File: config.mk
export PLATFORM = asap7
export DESIGN_NAME = legv8_multicycle_control_flat
export DESIGN_NICKNAME = d
export VERILOG_FILES = /design/src/rtl/legv8_multicycle_control_if.sv /design/src/rtl/legv8_multicycle_control.sv /design/src/flat_wrapper.sv
export SDC_FILE = /design/constraint.sdc
export NUM_CORES = 1
export LEC_CHECK = 0
export BUFFER_PORTS_ARGS = -buffer_cell BUFx2_ASAP7_75t_R
export CORE_AREA = 2 2 8.6 15.3
export CORNER = BC
export DETAILED_ROUTE_END_ITERATION = 10
export DIE_AREA = 0 0 10.6 17.3
export PLACE_DENSITY = 0.62
export SYNTH_ARGS = -nofsm -noshare
export SYNTH_HDL_FRONTEND = slang
export SYNTH_SLANG_ARGS = --single-unit
File: constraint.sdc
# times in ps, capacitances in fF
create_clock -name clock -period 480 [get_ports clock]
set_input_delay 72 -clock clock [delete_from_list [all_inputs] [get_ports clock]]
set_output_delay 72 -clock clock [all_outputs]
set_load 2 [all_outputs]
File: src/rtl/legv8_multicycle_control_if.sv
// Control bundle between the LEGv8 multicycle sequencer and its datapath.
// The master modport is the sequencer; the slave modport is the datapath side.
interface legv8_multicycle_control_if;
  logic        run;
  logic [10:0] opcode;
  logic        zero;
  logic        memReady;

  logic        instrRead;
  logic        irWrite;
  logic        pcWrite;
  logic        pcSrc;
  logic        reg2Loc;
  logic        aluSRC;
  logic [1:0]  aluOp;
  logic        dataRead;
  logic        dataWrite;
  logic        memToReg;
  logic        regWrite;
  logic        halted;
  logic [31:0] retired;

  modport master (
    input  run, opcode, zero, memReady,
    output instrRead, irWrite, pcWrite, pcSrc, reg2Loc, aluSRC, aluOp,
           dataRead, dataWrite, memToReg, regWrite, halted, retired
  );

  modport slave (
    output run, opcode, zero, memReady,
    input  instrRead, irWrite, pcWrite, pcSrc, reg2Loc, aluSRC, aluOp,
           dataRead, dataWrite, memToReg, regWrite, halted, retired
  );
endinterface

File: src/rtl/legv8_multicycle_control.sv
// Multicycle LEGv8 control sequencer: fetch/decode/execute/memory/writeback
// with memory-ready stalls, illegal-opcode halt and a retired-instruction counter.
module legv8_multicycle_control (
  input  logic clock,
  input  logic reset_n,
  legv8_multicycle_control_if.master bus
);

  typedef enum logic [2:0] {
    IDLE,
    FETCH,
    DECODE,
    EXECUTE,
    MEMORY,
    WRITEBACK,
    HALT
  } state_t;

  typedef enum logic [2:0] {
    CLS_R,
    CLS_I,
    CLS_LDUR,
    CLS_STUR,
    CLS_CBZ,
    CLS_B,
    CLS_ILL
  } instr_class_t;

  state_t       state;
  state_t       state_next;
  instr_class_t cls_q;
  instr_class_t cls_dec;
  logic         retire;
  logic [31:0]  retire_count;

  always_comb begin
    cls_dec = CLS_ILL;
    casez (bus.opcode)
      11'b10001011000,
      11'b11001011000,
      11'b10001010000,
      11'b10101010000: cls_dec = CLS_R;
      11'b1001000100?: cls_dec = CLS_I;
      11'b11111000010: cls_dec = CLS_LDUR;
      11'b11111000000: cls_dec = CLS_STUR;
      11'b10110100???: cls_dec = CLS_CBZ;
      11'b000101?????: cls_dec = CLS_B;
      default:         cls_dec = CLS_ILL;
    endcase
  end

  always_ff @(posedge clock or negedge reset_n) begin
    if (!reset_n) begin
      state <= IDLE;
    end else begin
      state <= state_next;
    end
  end

  // The class is captured once in DECODE so later phases ignore IR-side glitches.
  always_ff @(posedge clock or negedge reset_n) begin
    if (!reset_n) begin
      cls_q <= CLS_ILL;
    end else if (state == DECODE) begin
      cls_q <= cls_dec;
    end
  end

  always_ff @(posedge clock or negedge reset_n) begin
    if (!reset_n) begin
      retire_count <= 32'd0;
    end else if (retire) begin
      retire_count <= retire_count + 32'd1;
    end
  end

  assign bus.retired = retire_count;

  always_comb begin
    state_next    = state;
    retire        = 1'b0;
    bus.instrRead = 1'b0;
    bus.irWrite   = 1'b0;
    bus.pcWrite   = 1'b0;
    bus.pcSrc     = 1'b0;
    bus.reg2Loc   = 1'b0;
    bus.aluSRC    = 1'b0;
    bus.aluOp     = 2'b00;
    bus.dataRead  = 1'b0;
    bus.dataWrite = 1'b0;
    bus.memToReg  = 1'b0;
    bus.regWrite  = 1'b0;
    bus.halted    = 1'b0;

    unique case (state)
      IDLE: begin
        if (bus.run) state_next = FETCH;
      end

      FETCH: begin
        bus.instrRead = 1'b1;
        if (bus.memReady) begin
          bus.irWrite = 1'b1;
          bus.pcWrite = 1'b1;
          state_next  = DECODE;
        end
      end

      DECODE: begin
        bus.reg2Loc = (cls_dec == CLS_STUR) || (cls_dec == CLS_CBZ);
        state_next  = (cls_dec == CLS_ILL) ? HALT : EXECUTE;
      end

      EXECUTE: begin
        bus.reg2Loc = (cls_q == CLS_STUR) || (cls_q == CLS_CBZ);
        unique case (cls_q)
          CLS_LDUR, CLS_STUR: begin
            bus.aluSRC = 1'b1;
            state_next = MEMORY;
          end
          CLS_I: begin
            bus.aluSRC = 1'b1;
            state_next = WRITEBACK;
          end
          CLS_R: begin
            bus.aluOp  = 2'b10;
            state_next = WRITEBACK;
          end
          CLS_CBZ: begin
            bus.aluOp   = 2'b01;
            bus.pcSrc   = 1'b1;
            bus.pcWrite = bus.zero;
            retire      = 1'b1;
            state_next  = bus.run ? FETCH : IDLE;
          end
          CLS_B: begin
            bus.pcSrc   = 1'b1;
            bus.pcWrite = 1'b1;
            retire      = 1'b1;
            state_next  = bus.run ? FETCH : IDLE;
          end
          default: state_next = HALT;
        endcase
      end

      MEMORY: begin
        bus.dataRead  = (cls_q == CLS_LDUR);
        bus.dataWrite = (cls_q == CLS_STUR);
        if (bus.memReady) begin
          if (cls_q == CLS_LDUR) begin
            state_next = WRITEBACK;
          end else begin
            retire     = 1'b1;
            state_next = bus.run ? FETCH : IDLE;
          end
        end
      end

      WRITEBACK: begin
        bus.regWrite = 1'b1;
        bus.memToReg = (cls_q == CLS_LDUR);
        retire       = 1'b1;
        state_next   = bus.run ? FETCH : IDLE;
      end

      HALT: begin
        bus.halted = 1'b1;
      end

      default: state_next = IDLE;
    endcase
  end

  // The PC and register file must never be written in the same cycle.
  assert property (@(posedge clock) disable iff (!reset_n) !(bus.pcWrite && bus.regWrite));

endmodule
File: src/flat_wrapper.sv
// flat-port wrapper written by rule: the top's interface ports become plain ports
module legv8_multicycle_control_flat 
  (clock, reset_n, bus_run, bus_opcode, bus_zero, bus_memReady, bus_instrRead, bus_irWrite, bus_pcWrite, bus_pcSrc, bus_reg2Loc, bus_aluSRC, bus_aluOp, bus_dataRead, bus_dataWrite, bus_memToReg, bus_regWrite, bus_halted, bus_retired);
  legv8_multicycle_control_if bus_i ();
  input  logic clock;
  input  logic reset_n;
  input wire logic [$bits(bus_i.run)-1:0] bus_run;
  input wire logic [$bits(bus_i.opcode)-1:0] bus_opcode;
  input wire logic [$bits(bus_i.zero)-1:0] bus_zero;
  input wire logic [$bits(bus_i.memReady)-1:0] bus_memReady;
  output wire logic [$bits(bus_i.instrRead)-1:0] bus_instrRead;
  output wire logic [$bits(bus_i.irWrite)-1:0] bus_irWrite;
  output wire logic [$bits(bus_i.pcWrite)-1:0] bus_pcWrite;
  output wire logic [$bits(bus_i.pcSrc)-1:0] bus_pcSrc;
  output wire logic [$bits(bus_i.reg2Loc)-1:0] bus_reg2Loc;
  output wire logic [$bits(bus_i.aluSRC)-1:0] bus_aluSRC;
  output wire logic [$bits(bus_i.aluOp)-1:0] bus_aluOp;
  output wire logic [$bits(bus_i.dataRead)-1:0] bus_dataRead;
  output wire logic [$bits(bus_i.dataWrite)-1:0] bus_dataWrite;
  output wire logic [$bits(bus_i.memToReg)-1:0] bus_memToReg;
  output wire logic [$bits(bus_i.regWrite)-1:0] bus_regWrite;
  output wire logic [$bits(bus_i.halted)-1:0] bus_halted;
  output wire logic [$bits(bus_i.retired)-1:0] bus_retired;
  assign bus_i.run = bus_run;
  assign bus_i.opcode = bus_opcode;
  assign bus_i.zero = bus_zero;
  assign bus_i.memReady = bus_memReady;
  assign bus_instrRead = bus_i.instrRead;
  assign bus_irWrite = bus_i.irWrite;
  assign bus_pcWrite = bus_i.pcWrite;
  assign bus_pcSrc = bus_i.pcSrc;
  assign bus_reg2Loc = bus_i.reg2Loc;
  assign bus_aluSRC = bus_i.aluSRC;
  assign bus_aluOp = bus_i.aluOp;
  assign bus_dataRead = bus_i.dataRead;
  assign bus_dataWrite = bus_i.dataWrite;
  assign bus_memToReg = bus_i.memToReg;
  assign bus_regWrite = bus_i.regWrite;
  assign bus_halted = bus_i.halted;
  assign bus_retired = bus_i.retired;
  legv8_multicycle_control u_core (.clock(clock), .reset_n(reset_n), .bus(bus_i));
endmodule
# Word level (Yosys, flattened, before mapping)
# Index checks and enable logic that the tools add are counted.
[classes]
eq_ne = 26
muxes = 29
bitwise = 1
addsub = 1
n_reduce_logical = 10
[ops]
columns = ["op", "n"]
rows = [
  ["11-bit == test (second input constant)", 6],
  ["32-bit by 1-bit adder with 32-bit output (second input constant)", 1],
  ["3-bit == test (second input constant)", 7],
  ["3-bit one-hot mux with 7 select lines", 1],
  ["3-bit one-hot mux with 6 select lines", 1],
  ["3-bit by 2-bit == test with 1-bit output (second input constant)", 5],
  ["1-bit two-way mux", 15],
  ["3-bit two-way mux", 5],
  ["10-bit == test (second input constant)", 1],
  ["3-bit one-hot mux with 3 select lines", 1],
  ["8-bit == test (second input constant)", 1],
  ["3-bit by 1-bit == test with 1-bit output (second input constant)", 2],
  ["6-bit by 3-bit == test with 1-bit output (second input constant)", 1],
  ["3-bit zero test", 2],
  ["2-bit inequality test (second input constant)", 3],
  ["1-bit one-hot mux with 2 select lines", 3],
  ["2-bit OR reduction", 3],
  ["2-bit one-hot mux with 2 select lines", 1],
  ["4-bit AND reduction", 1],
  ["4-bit OR reduction", 1],
  ["1-bit one-hot mux with 3 select lines", 1],
  ["3-bit OR reduction", 1],
  ["1-bit logical OR", 2],
  ["2-bit two-way mux", 1],
  ["1-bit NOT", 1],
]
[totals]
ff_bits = 38
input_bits = 16
output_inout_bits = 45
wordCells = 70

# Longest topological paths before layout
# Gate-level depths: netlist of the first run.
[logic_depth]
word_depth = 6
depth_mapped = 9
ltp_nobuf = 6

# Worst setup path after synthesis of the first run
# No wires, ideal clock.
[synth_path]
kind = "input port to output port"
from = "in bus_opcode[3]"
to = "out bus_reg2Loc"
t_arrival_ps = 183.4
path_slack_ps = 224.6
t_required_ps = 408.0
path_buffers = 0
path_stages = 6
path_cell_list = "INVx1 AND5x1 AND5x1 NAND2x1 OAI21x1 AO22x1"
[synth_between]
elab_chain_cells = 6
elab_cells_between_ends = 14
cone_classes = "eq/ne: 10; mux: 2; reduce/logical: 2"
[synth_rtl]
columns = ["item", "line_no", "text"]
rows = [
  ["start: declaration", "flat_wrapper.sv:8", "input wire logic [$bits(bus_i.opcode)-1:0] bus_opcode;"],
  ["11-bit == test", "legv8_multicycle_control.sv:38", "casez (bus.opcode)"],
  ["4-bit OR reduction", "legv8_multicycle_control.sv:38", ""],
  ["3-bit one-hot mux with 6 select lines *", "legv8_multicycle_control.sv:38", ""],
  ["3-bit by 2-bit == test with 1-bit output / 3-bit == test (equally long branches)", "legv8_multicycle_control.sv:110", "bus.reg2Loc = (cls_dec == CLS_STUR) || (cls_dec == CLS_CBZ);"],
  ["1-bit logical OR *", "legv8_multicycle_control.sv:110", ""],
  ["1-bit one-hot mux with 2 select lines *", "legv8_multicycle_control.sv:95", "unique case (state)"],
  ["end: declaration", "flat_wrapper.sv:15", "output wire logic [$bits(bus_i.reg2Loc)-1:0] bus_reg2Loc;"],
]
# Every way passes the cells marked *; elsewhere a longest branch is shown, timed or not.

# Worst setup path after layout of the first run
# Ends and elaborated chain as after synthesis.

==> results.json, run 1 <==
{
  "drive_gt1_frac": 0.363,
  "min_period_ps": 285,
  "worstMarginPinSlew_ps": 141,
  "clockBufferDepth": 2,
  "cts_buffers": 5,
  "hold_viol_final": 0,
  "first_pass_iters": 4,
  "status": "completed",
  "grt_pass1_wl_mm": 1.17,
  "min_delay_path_depth": 2,
  "placed_area_um2": 42.0,
  "reg2regPathDepth": 6,
  "yosysSeqAreaShare": 0.427,
  "slew_violations": 0,
  "worstReg2RegEnd": "u_core.bus.retired[24]",
  "synth.largest_area_cell": "DFFASRHQNx1",
  "cp.required_ps": 408,
  "setup_viol": 0,
  "rsz0062_at_grt": "false",
  "die_h_um": 17.3,
  "clkLatencyLatePin_ps": 42,
  "globalRouteOverflowTotal": 0,
  "worstHoldStart": "u_core.bus.retired[31]",
  "synth_common_cells": "50 x INVx1, 38 x DFFASRHQNx1, 28 x XNOR2x2",
  "avgRoutedWirePerCell_um": 1.72,
  "whs_ps": 41.6,
  "viasPerCell": 5.71,
  "ir_drop_uv": 2260,
  "drt-total-wl_um": 755,
  "synthArstFlopShare": 1.00,
  "fin_cells": 438,
  "slew_headroom": 0.558,
  "reg2reg_from": "u_core.state[2]",
  "cts_tree": "built",
  "die_area_um2": 183,
  "clk_pin_slew_ps": 18,
  "ctsHoldBuffers": 0,
  "synth_seq_cells": 38,
  "fin_nets": 357,
  "final_area_um2": 42.9,
  "start_kind": "primary input",
  "cts_num_sinks": 38,
  "cap_viol_max_count": 0,
  "dp.cells": 430,
  "grt_pass1_vias": 2419,
  "drc": 0,
  "grt_max_degree": 39,
  "crit_fanout": 3,
  "max_freq_mhz": 3500,
  "cts_root_buffer": "BUFx4",
  "endpoint_kind": "output pin",
  "cts_htree_levels": 2,
  "dr.first_iter.drc_count": 27,
  "ant_nets": 0,
  "dp_hpwl_um": 619,
  "fin_setup_tns_ps": 0,
  "synth_area_leaders": "DFFASRHQNx1 43%, XNOR2x2 13%, INVx1 6.5%",
  "fin_crit_sh": 0.595,
  "floorplan.initialDensity": 0.399,
  "reg2reg_slack_ps": 195,
  "areaGrowthSynthToFinish_pct": 26.9,
  "crit_type": "primary input to output pin",
  "ys_types": 28,
  "dr_total_vias": 2500,
  "synth_top_area_frac": 0.427,
  "die_w_um": 10.6,
  "synth.most_common_cell": "INVx1",
  "num_antenna_cells": 0,
  "synth_warnings": 1,
  "power_leakage_nw": 24.6,
  "crit_arrival_ps": 213,
  "core_um2": 84.7,
  "gp_congestion": 0.567,
  "powerDensity_mw_per_mm2": 11900,
  "hp-class": "register to register",
  "rows": 48,
  "power.total_mw": 0.508,
  "holdPathEnd": "u_core.bus.retired[31]",
  "grt_usage": 0.0496,
  "post_cts_resize_count": 0,
  "postSynthCellCount": 244,
  "portBuffers": 60,
  "synth_area_per_cell_um2": 0.138,
  "syn_area_um2": 33.8,
  "skew_ps": 2.41,
  "cts_setup_buffers": 0,
  "io_pins": 61,
  "synthFlopType": "DFFASRHQNx1"
}
-- cell type report --
| cell class | instances | area [µm²] |
|---|---|---|
| fillers | 489 | 41.8 |
| multi-input cells | 147 | 16.5 |
| flip-flops and latches | 38 | 14.4 |
| repair buffers | 60 | 4.37 |
| well taps | 96 | 2.80 |
| inverters | 51 | 2.25 |
| tie cells | 38 | 1.66 |
| clock buffers | 6 | 0.685 |
| clock inverters | 2 | 0.146 |
-- flip-flops by register name, indices dropped and copies added, names as in the netlist --
signal	flops
u_core.bus.retired	32
u_core.state	3
u_core.cls_q	3
-- critical path, stage by stage --
cell,delay (ps)
BUFx2,12
INVx1,9
AND5x1,32
AND5x1,36
NAND2x1,12
OAI21x1,7
AO22x1,17
BUFx2,15
-- worst max path at each step --
stage	start	to	slack, ps	cells past startpoint
floorplan	bus_opcode[3]	bus_reg2Loc	225	6
global placement	bus_opcode[3]	bus_reg2Loc	197	8
detailed placement	bus_opcode[3]	bus_reg2Loc	196	8
CTS	bus_opcode[3]	bus_reg2Loc	195	8
global route	u_core.state[2]	u_core.bus.retired[24]	186	6
finish	bus_opcode[3]	bus_reg2Loc	195	8
-- per-layer routing --
metal  vias to the layer above  GRT usage  wire length, µm  part of all wire
M7                           -          0                0                 0
M5                           0     0.0216               35             0.046
M6                           0          0                0                 0
M2                        1380     0.0835              246              0.33
M3                         114      0.117              423              0.56
M1                         976          -                -                 -
M4                          30     0.0162               49             0.065
-- where the power goes --
part,switching [mW],internal [mW]
Clock,0.0411,0.0365
Combinational,0.121,0.114
Sequential,0.0428,0.153
-- logic make-up (layout without fill, tap and decap cells) --
logic type / after synthesis / after routing / synth area share
other cells: 1 / 38 / 0.00130
flops: 38 / 38 / 0.427
simple gates: 93 / 93 / 0.265
xor+xnor: 30 / 30 / 0.143
buf+inv: 58 / 119 / 0.0825
compound gates: 24 / 24 / 0.0812
-- cell usage in the layout (no fill, tap or decap), drive strengths merged --
cell / count
BUF: 66
INV: 53
DFFASRHQN: 38
TIEHI: 38
XNOR2: 30
OR4: 20
OR5: 14
OR3: 12
AND2: 10
AND3: 9
AO21: 9
OR2: 9
NAND2: 7
NOR2: 6
AND4: 4
OA211: 3
OAI21: 3
AND5: 2
OA22: 2
OA21: 2
AO22: 1
OA31: 1
OAI22: 1
AOI21: 1
AOI22: 1
-- per-stage QoR --
stage	setup WS (ps)	utilization
floorplan	225	-
detailed placement	196	0.496
finish	195	0.506
global placement	197	0.496
CTS	195	0.506
global route	186	0.506
No activity file was read; power rests on OpenSTA's default activity.
==> run 2, diff against run 1 <==
PLACE_DENSITY = 0.64   (was 0.62)
clock period = 240 ps   (was 480 ps; I/O delays follow)
==> results.json, run 2 (synthesis results as in run 1) <==
{
  "endpoint_kind": "output pin",
  "io_pins": 61,
  "dp.cells": 448,
  "cp-startpoint": "u_core.state[1]",
  "cp.required_ps": 204,
  "ctsHoldBuffers": 0,
  "power_leakage_nw": 26.3,
  "clkLatencyLatePin_ps": 41,
  "fin_util": 0.524,
  "slew_violations": 0,
  "die_area_um2": 183,
  "register_area_um2": 14.4,
  "fin_ws_ps": 8.14,
  "ir_drop_uv": 3850,
  "worstReg2RegEnd": "u_core.bus.retired[8]",
  "multi_input_area_um2": 16.5,
  "dp_slack_ps": 18.8,
  "avgRoutedWirePerCell_um": 1.70,
  "worstMarginPinSlew_ps": 81.5,
  "dr_total_vias": 2557,
  "status": "completed",
  "rsz0062_at_grt": "false",
  "rows": 48,
  "dr.first_iter.drc_count": 16,
  "drive_gt1_frac": 0.394,
  "start_kind": "register",
  "power.total_mw": 1.06,
  "fill_cells": 475,
  "dr_wl_m4_um": 52,
  "die_w_um": 10.6,
  "final_area_um2": 44.4,
  "fin_setup_tns_ps": 0,
  "hold_viol_final": 0,
  "dr.max_layer_used": "M5",
  "portBuffers": 60,
  "dp_hpwl_um": 662,
  "reg2reg_from": "u_core.cls_q[1]",
  "grt_max_degree": 29,
  "placed_area_um2": 43.7,
  "fin_cells": 454,
  "largest_reg_flops": 32,
  "skew_ps": 2.20,
  "reg2regPathDepth": 7,
  "die_h_um": 17.3,
  "clockBufferDepth": 2,
  "powerDensity_mw_per_mm2": 24000,
  "fin_nets": 375,
  "cts_tree": "built",
  "grt_usage": 0.0527,
  "slew_headroom": 0.745,
  "cts_root_buffer": "BUFx4",
  "min_period_ps": 232,
  "first_pass_iters": 3,
  "layout_common_cells": "60 x BUFx2, 49 x INVx1, 38 x DFFASRHQNx1, 38 x TIEHIx1, 28 x XNOR2x2",
  "globalRouteOverflowTotal": 0,
  "cts_htree_levels": 2,
  "floorplan.initialDensity": 0.399,
  "cts_num_sinks": 38,
  "clk_pin_slew_ps": 16,
  "grt_pass1_wl_mm": 1.25,
  "fin_crit_sh": 0.966,
  "grt_pass1_vias": 2513,
  "viasPerCell": 5.63,
  "ant_nets": 0,
  "num_antenna_cells": 0,
  "cts_setup_buffers": 0,
  "reg2reg_slack_ps": 12,
  "wl_m3_um": 451,
  "final_common_cell": "BUFx2",
  "crit_type": "register to output pin",
  "crit_fanout": 9,
  "max_freq_mhz": 4310,
  "drc": 0,
  "setup_viol": 0,
  "cts_buffers": 5,
  "crit_arrival_ps": 196,
  "areaGrowthSynthToFinish_pct": 31.3,
  "drt-m2-wl_um": 232,
  "core_um2": 84.7,
  "drt-total-wl_um": 773,
  "hp-class": "primary input to async pin",
  "gp_congestion": 0.565,
  "cap_viol_max_count": 0,
  "whs_ps": 2.37
}
run 2: changes by cell type in the layout (fill, tap and decap cells not counted):
cell    change
INVx2       +1
BUFx6f      +1
INVx3       -2
INVx1       -1
BUFx3      +17
run 2: timing repair:
action / 4_1_cts / 5_1_grt
endpoints found under the setup margin: 0 / 1
resized for setup: 0 / 1
endpoints found under the hold margin: 0 / 0
run 2: worst max path at each step:
stage | end | cells after the start
after detailed placement | u_core.bus.retired[8] | 7
after CTS | bus_pcWrite | 6
after global placement | u_core.bus.retired[8] | 7
after floorplan | u_core.bus.retired[31] | 6
after global routing | bus_reg2Loc | 5
final | bus_reg2Loc | 5
run 2: worst max-delay path, cell delays in order, from the launching register on:
cell	delay (ps)
DFFASRHQNx1	50
BUFx3	24
INVx1	12
AND3x1	32
AO22x1	20
BUFx2	15
run 2: cell type report:
| cell class | count | share of cell area |
|---|---|---|
| Multi-Input combinational cell | 147 | 0.373 |
| Sequential cell | 38 | 0.325 |
| Timing Repair Buffer | 78 | 0.135 |
| Tap cell | 96 | 0.0631 |
| Inverter | 51 | 0.0510 |
| Tie cell | 38 | 0.0375 |
| Clock buffer | 6 | 0.0155 |
run 2: report_power, final:
| part | leakage [nW] | switching, mW | total, mW | internal, mW |
|---|---|---|---|---|
| registers | 4.81 | 0.0451 | 0.351 | 0.306 |
| logic | 21.0 | 0.297 | 0.574 | 0.276 |
| clock network | 0.533 | 0.0714 | 0.140 | 0.0687 |
run 2: per-layer routing:
layer,GRT usage,up-vias
M1,-,1009
M7,0,-
M2,0.0843,1405
M6,0,0
M5,0.0216,0
M4,0.0184,36
M3,0.128,107
==> run 3, diff against run 2 <==
CORE_AREA = 2 2 12.8 10.3   (was 2 2 8.6 15.3)
DIE_AREA = 0 0 14.8 12.3   (was 0 0 10.6 17.3)
PLACE_DENSITY = 0.67   (was 0.64)
==> results.json, run 3 (synthesis results as in run 1) <==
{
  "status": "completed",
  "dr.first_iter.drc_count": 41,
  "areaGrowthSynthToFinish_pct": 27.4,
  "drive_gt1_frac": 0.390,
  "ir_drop_uv": 9660,
  "placed_area_um2": 42.3,
  "viasPerCell": 6.32,
  "endpoint_kind": "output pin",
  "portBuffers": 60,
  "slew_headroom": 0.573,
  "grt_usage": 0.0496,
  "fin_setup_tns_ps": 0,
  "crit_type": "register to output pin",
  "cts_htree_levels": 2,
  "cts_setup_buffers": 0,
  "core_um2": 87.0,
  "first_pass_iters": 2,
  "crit_fanout": 9,
  "hp-class": "primary input to async pin",
  "dp_hpwl_um": 585,
  "final_common_cell": "BUFx2",
  "drt-total-wl_um": 726,
  "worstMarginPinSlew_ps": 137,
  "largest_reg_flops": 32,
  "gp_congestion": 0.561,
  "skew_ps": 3.78,
  "grt_max_degree": 39,
  "ant_nets": 0,
  "drt-m2-wl_um": 291,
  "min_period_ps": 231,
  "die_w_um": 14.8,
  "crit_chain": "BUFx3 -> INVx1 -> AND3x1 -> AO22x1 -> BUFx2",
  "power_leakage_nw": 26.0,
  "rows": 30,
  "max_freq_mhz": 4330,
  "die_area_um2": 182,
  "drc": 0,
  "globalRouteOverflowTotal": 0,
  "post_cts_resize_count": 0,
  "setup_viol": 0,
  "clockBufferDepth": 2,
  "dr_wl_m4_um": 80,
  "final_area_um2": 43.0,
  "crit_arrival_ps": 195,
  "ctsHoldBuffers": 0,
  "max_stage_delay_ps": 49,
  "fill_cells": 498,
  "io_pins": 61,
  "die_h_um": 12.3,
  "clk_pin_slew_ps": 18,
  "num_antenna_cells": 0,
  "path_buf_inv": 3,
  "floorplan.initialDensity": 0.388,
  "fin_nets": 371,
  "avgRoutedWirePerCell_um": 1.75,
  "critPathTopFamily": "buffers and inverters",
  "grt_pass1_vias": 2390,
  "cts_num_sinks": 38,
  "cp.required_ps": 204,
  "slew_violations": 0,
  "cts_root_buffer": "BUFx4",
  "clkLatencyLatePin_ps": 43,
  "start_kind": "register",
  "rsz0062_at_grt": "false",
  "layout_common_cells": "60 x BUFx2, 49 x INVx1, 38 x DFFASRHQNx1, 38 x TIEHIx1, 28 x XNOR2x2",
  "dr_total_vias": 2629,
  "hold_viol_final": 0,
  "cts_tree": "built",
  "grt_pass1_wl_mm": 1.19,
  "cts_buffers": 5,
  "slowest_stage": "DFFASRHQNx1",
  "wl_m3_um": 323,
  "fin_crit_sh": 0.962,
  "cap_viol_max_count": 0,
  "powerDensity_mw_per_mm2": 24400
}
==> run 3: per-layer routing <==
| layer | track usage | part of all wire |
|---|---|---|
| M2 | 0.120 | 0.40 |
| M3 | 0.0870 | 0.44 |
| M4 | 0.0213 | 0.11 |
| M5 | 0.0159 | 0.043 |
| M6 | 0 | 0 |
| M7 | 0 | 0 |
==> run 3: stage by stage <==
step / total power [mW] / utilization / hold slack, ps / setup WS [ps] / instances
floorplan: 0.768 / - / 10.2 / 2.17 / 281
global placement: 0.909 / 0.485 / 41.9 / 15.1 / 408
detailed placement: 0.912 / 0.485 / 41.9 / 14.0 / 408
CTS: 1.06 / 0.494 / 17.0 / 4.57 / 416
global route: 1.09 / 0.494 / 16.4 / 0.399 / 416
finish: 1.05 / 0.494 / 11.4 / 9.22 / 416
==> run 3: worst paths after layout <==
check	startpoint	endpoint	slack, ps	cells after the start
setup / recovery	u_core.state[1]	bus_reg2Loc	9	5
hold reg to reg	u_core.bus.retired[31]	u_core.bus.retired[31]	42	2
max in group asynchronous	reset_n	u_core.cls_q[2]	165	1
hold / removal	reset_n	u_core.bus.retired[1]	11	1
min in group clock	bus_opcode[4]	u_core.cls_q[0]	33	4
setup reg to reg	u_core.cls_q[1]	u_core.bus.retired[21]	12	7
==> run 3: cell type report <==
| type | count | area [µm²] | area share |
|---|---|---|---|
| Inverter | 51 | 2.26 | 0.0525 |
| Clock buffer | 5 | 0.510 | 0.0119 |
| Clock inverter | 3 | 0.248 | 0.00576 |
| Tap cell | 60 | 1.75 | 0.0407 |
| Tie cell | 38 | 1.66 | 0.0386 |
| Sequential cell | 38 | 14.4 | 0.335 |
| Multi-Input combinational cell | 147 | 16.5 | 0.384 |
| Timing Repair Buffer | 74 | 5.66 | 0.131 |
==> run 3: report_power, final <==
group	internal, mW	switching (mW)	leakage (nW)	total, mW
clock	0.0579	0.0871	0.560	0.145
combinational	0.263	0.290	20.6	0.554
sequential	0.305	0.0445	4.81	0.350
total	0.626	0.422	26.0	1.05
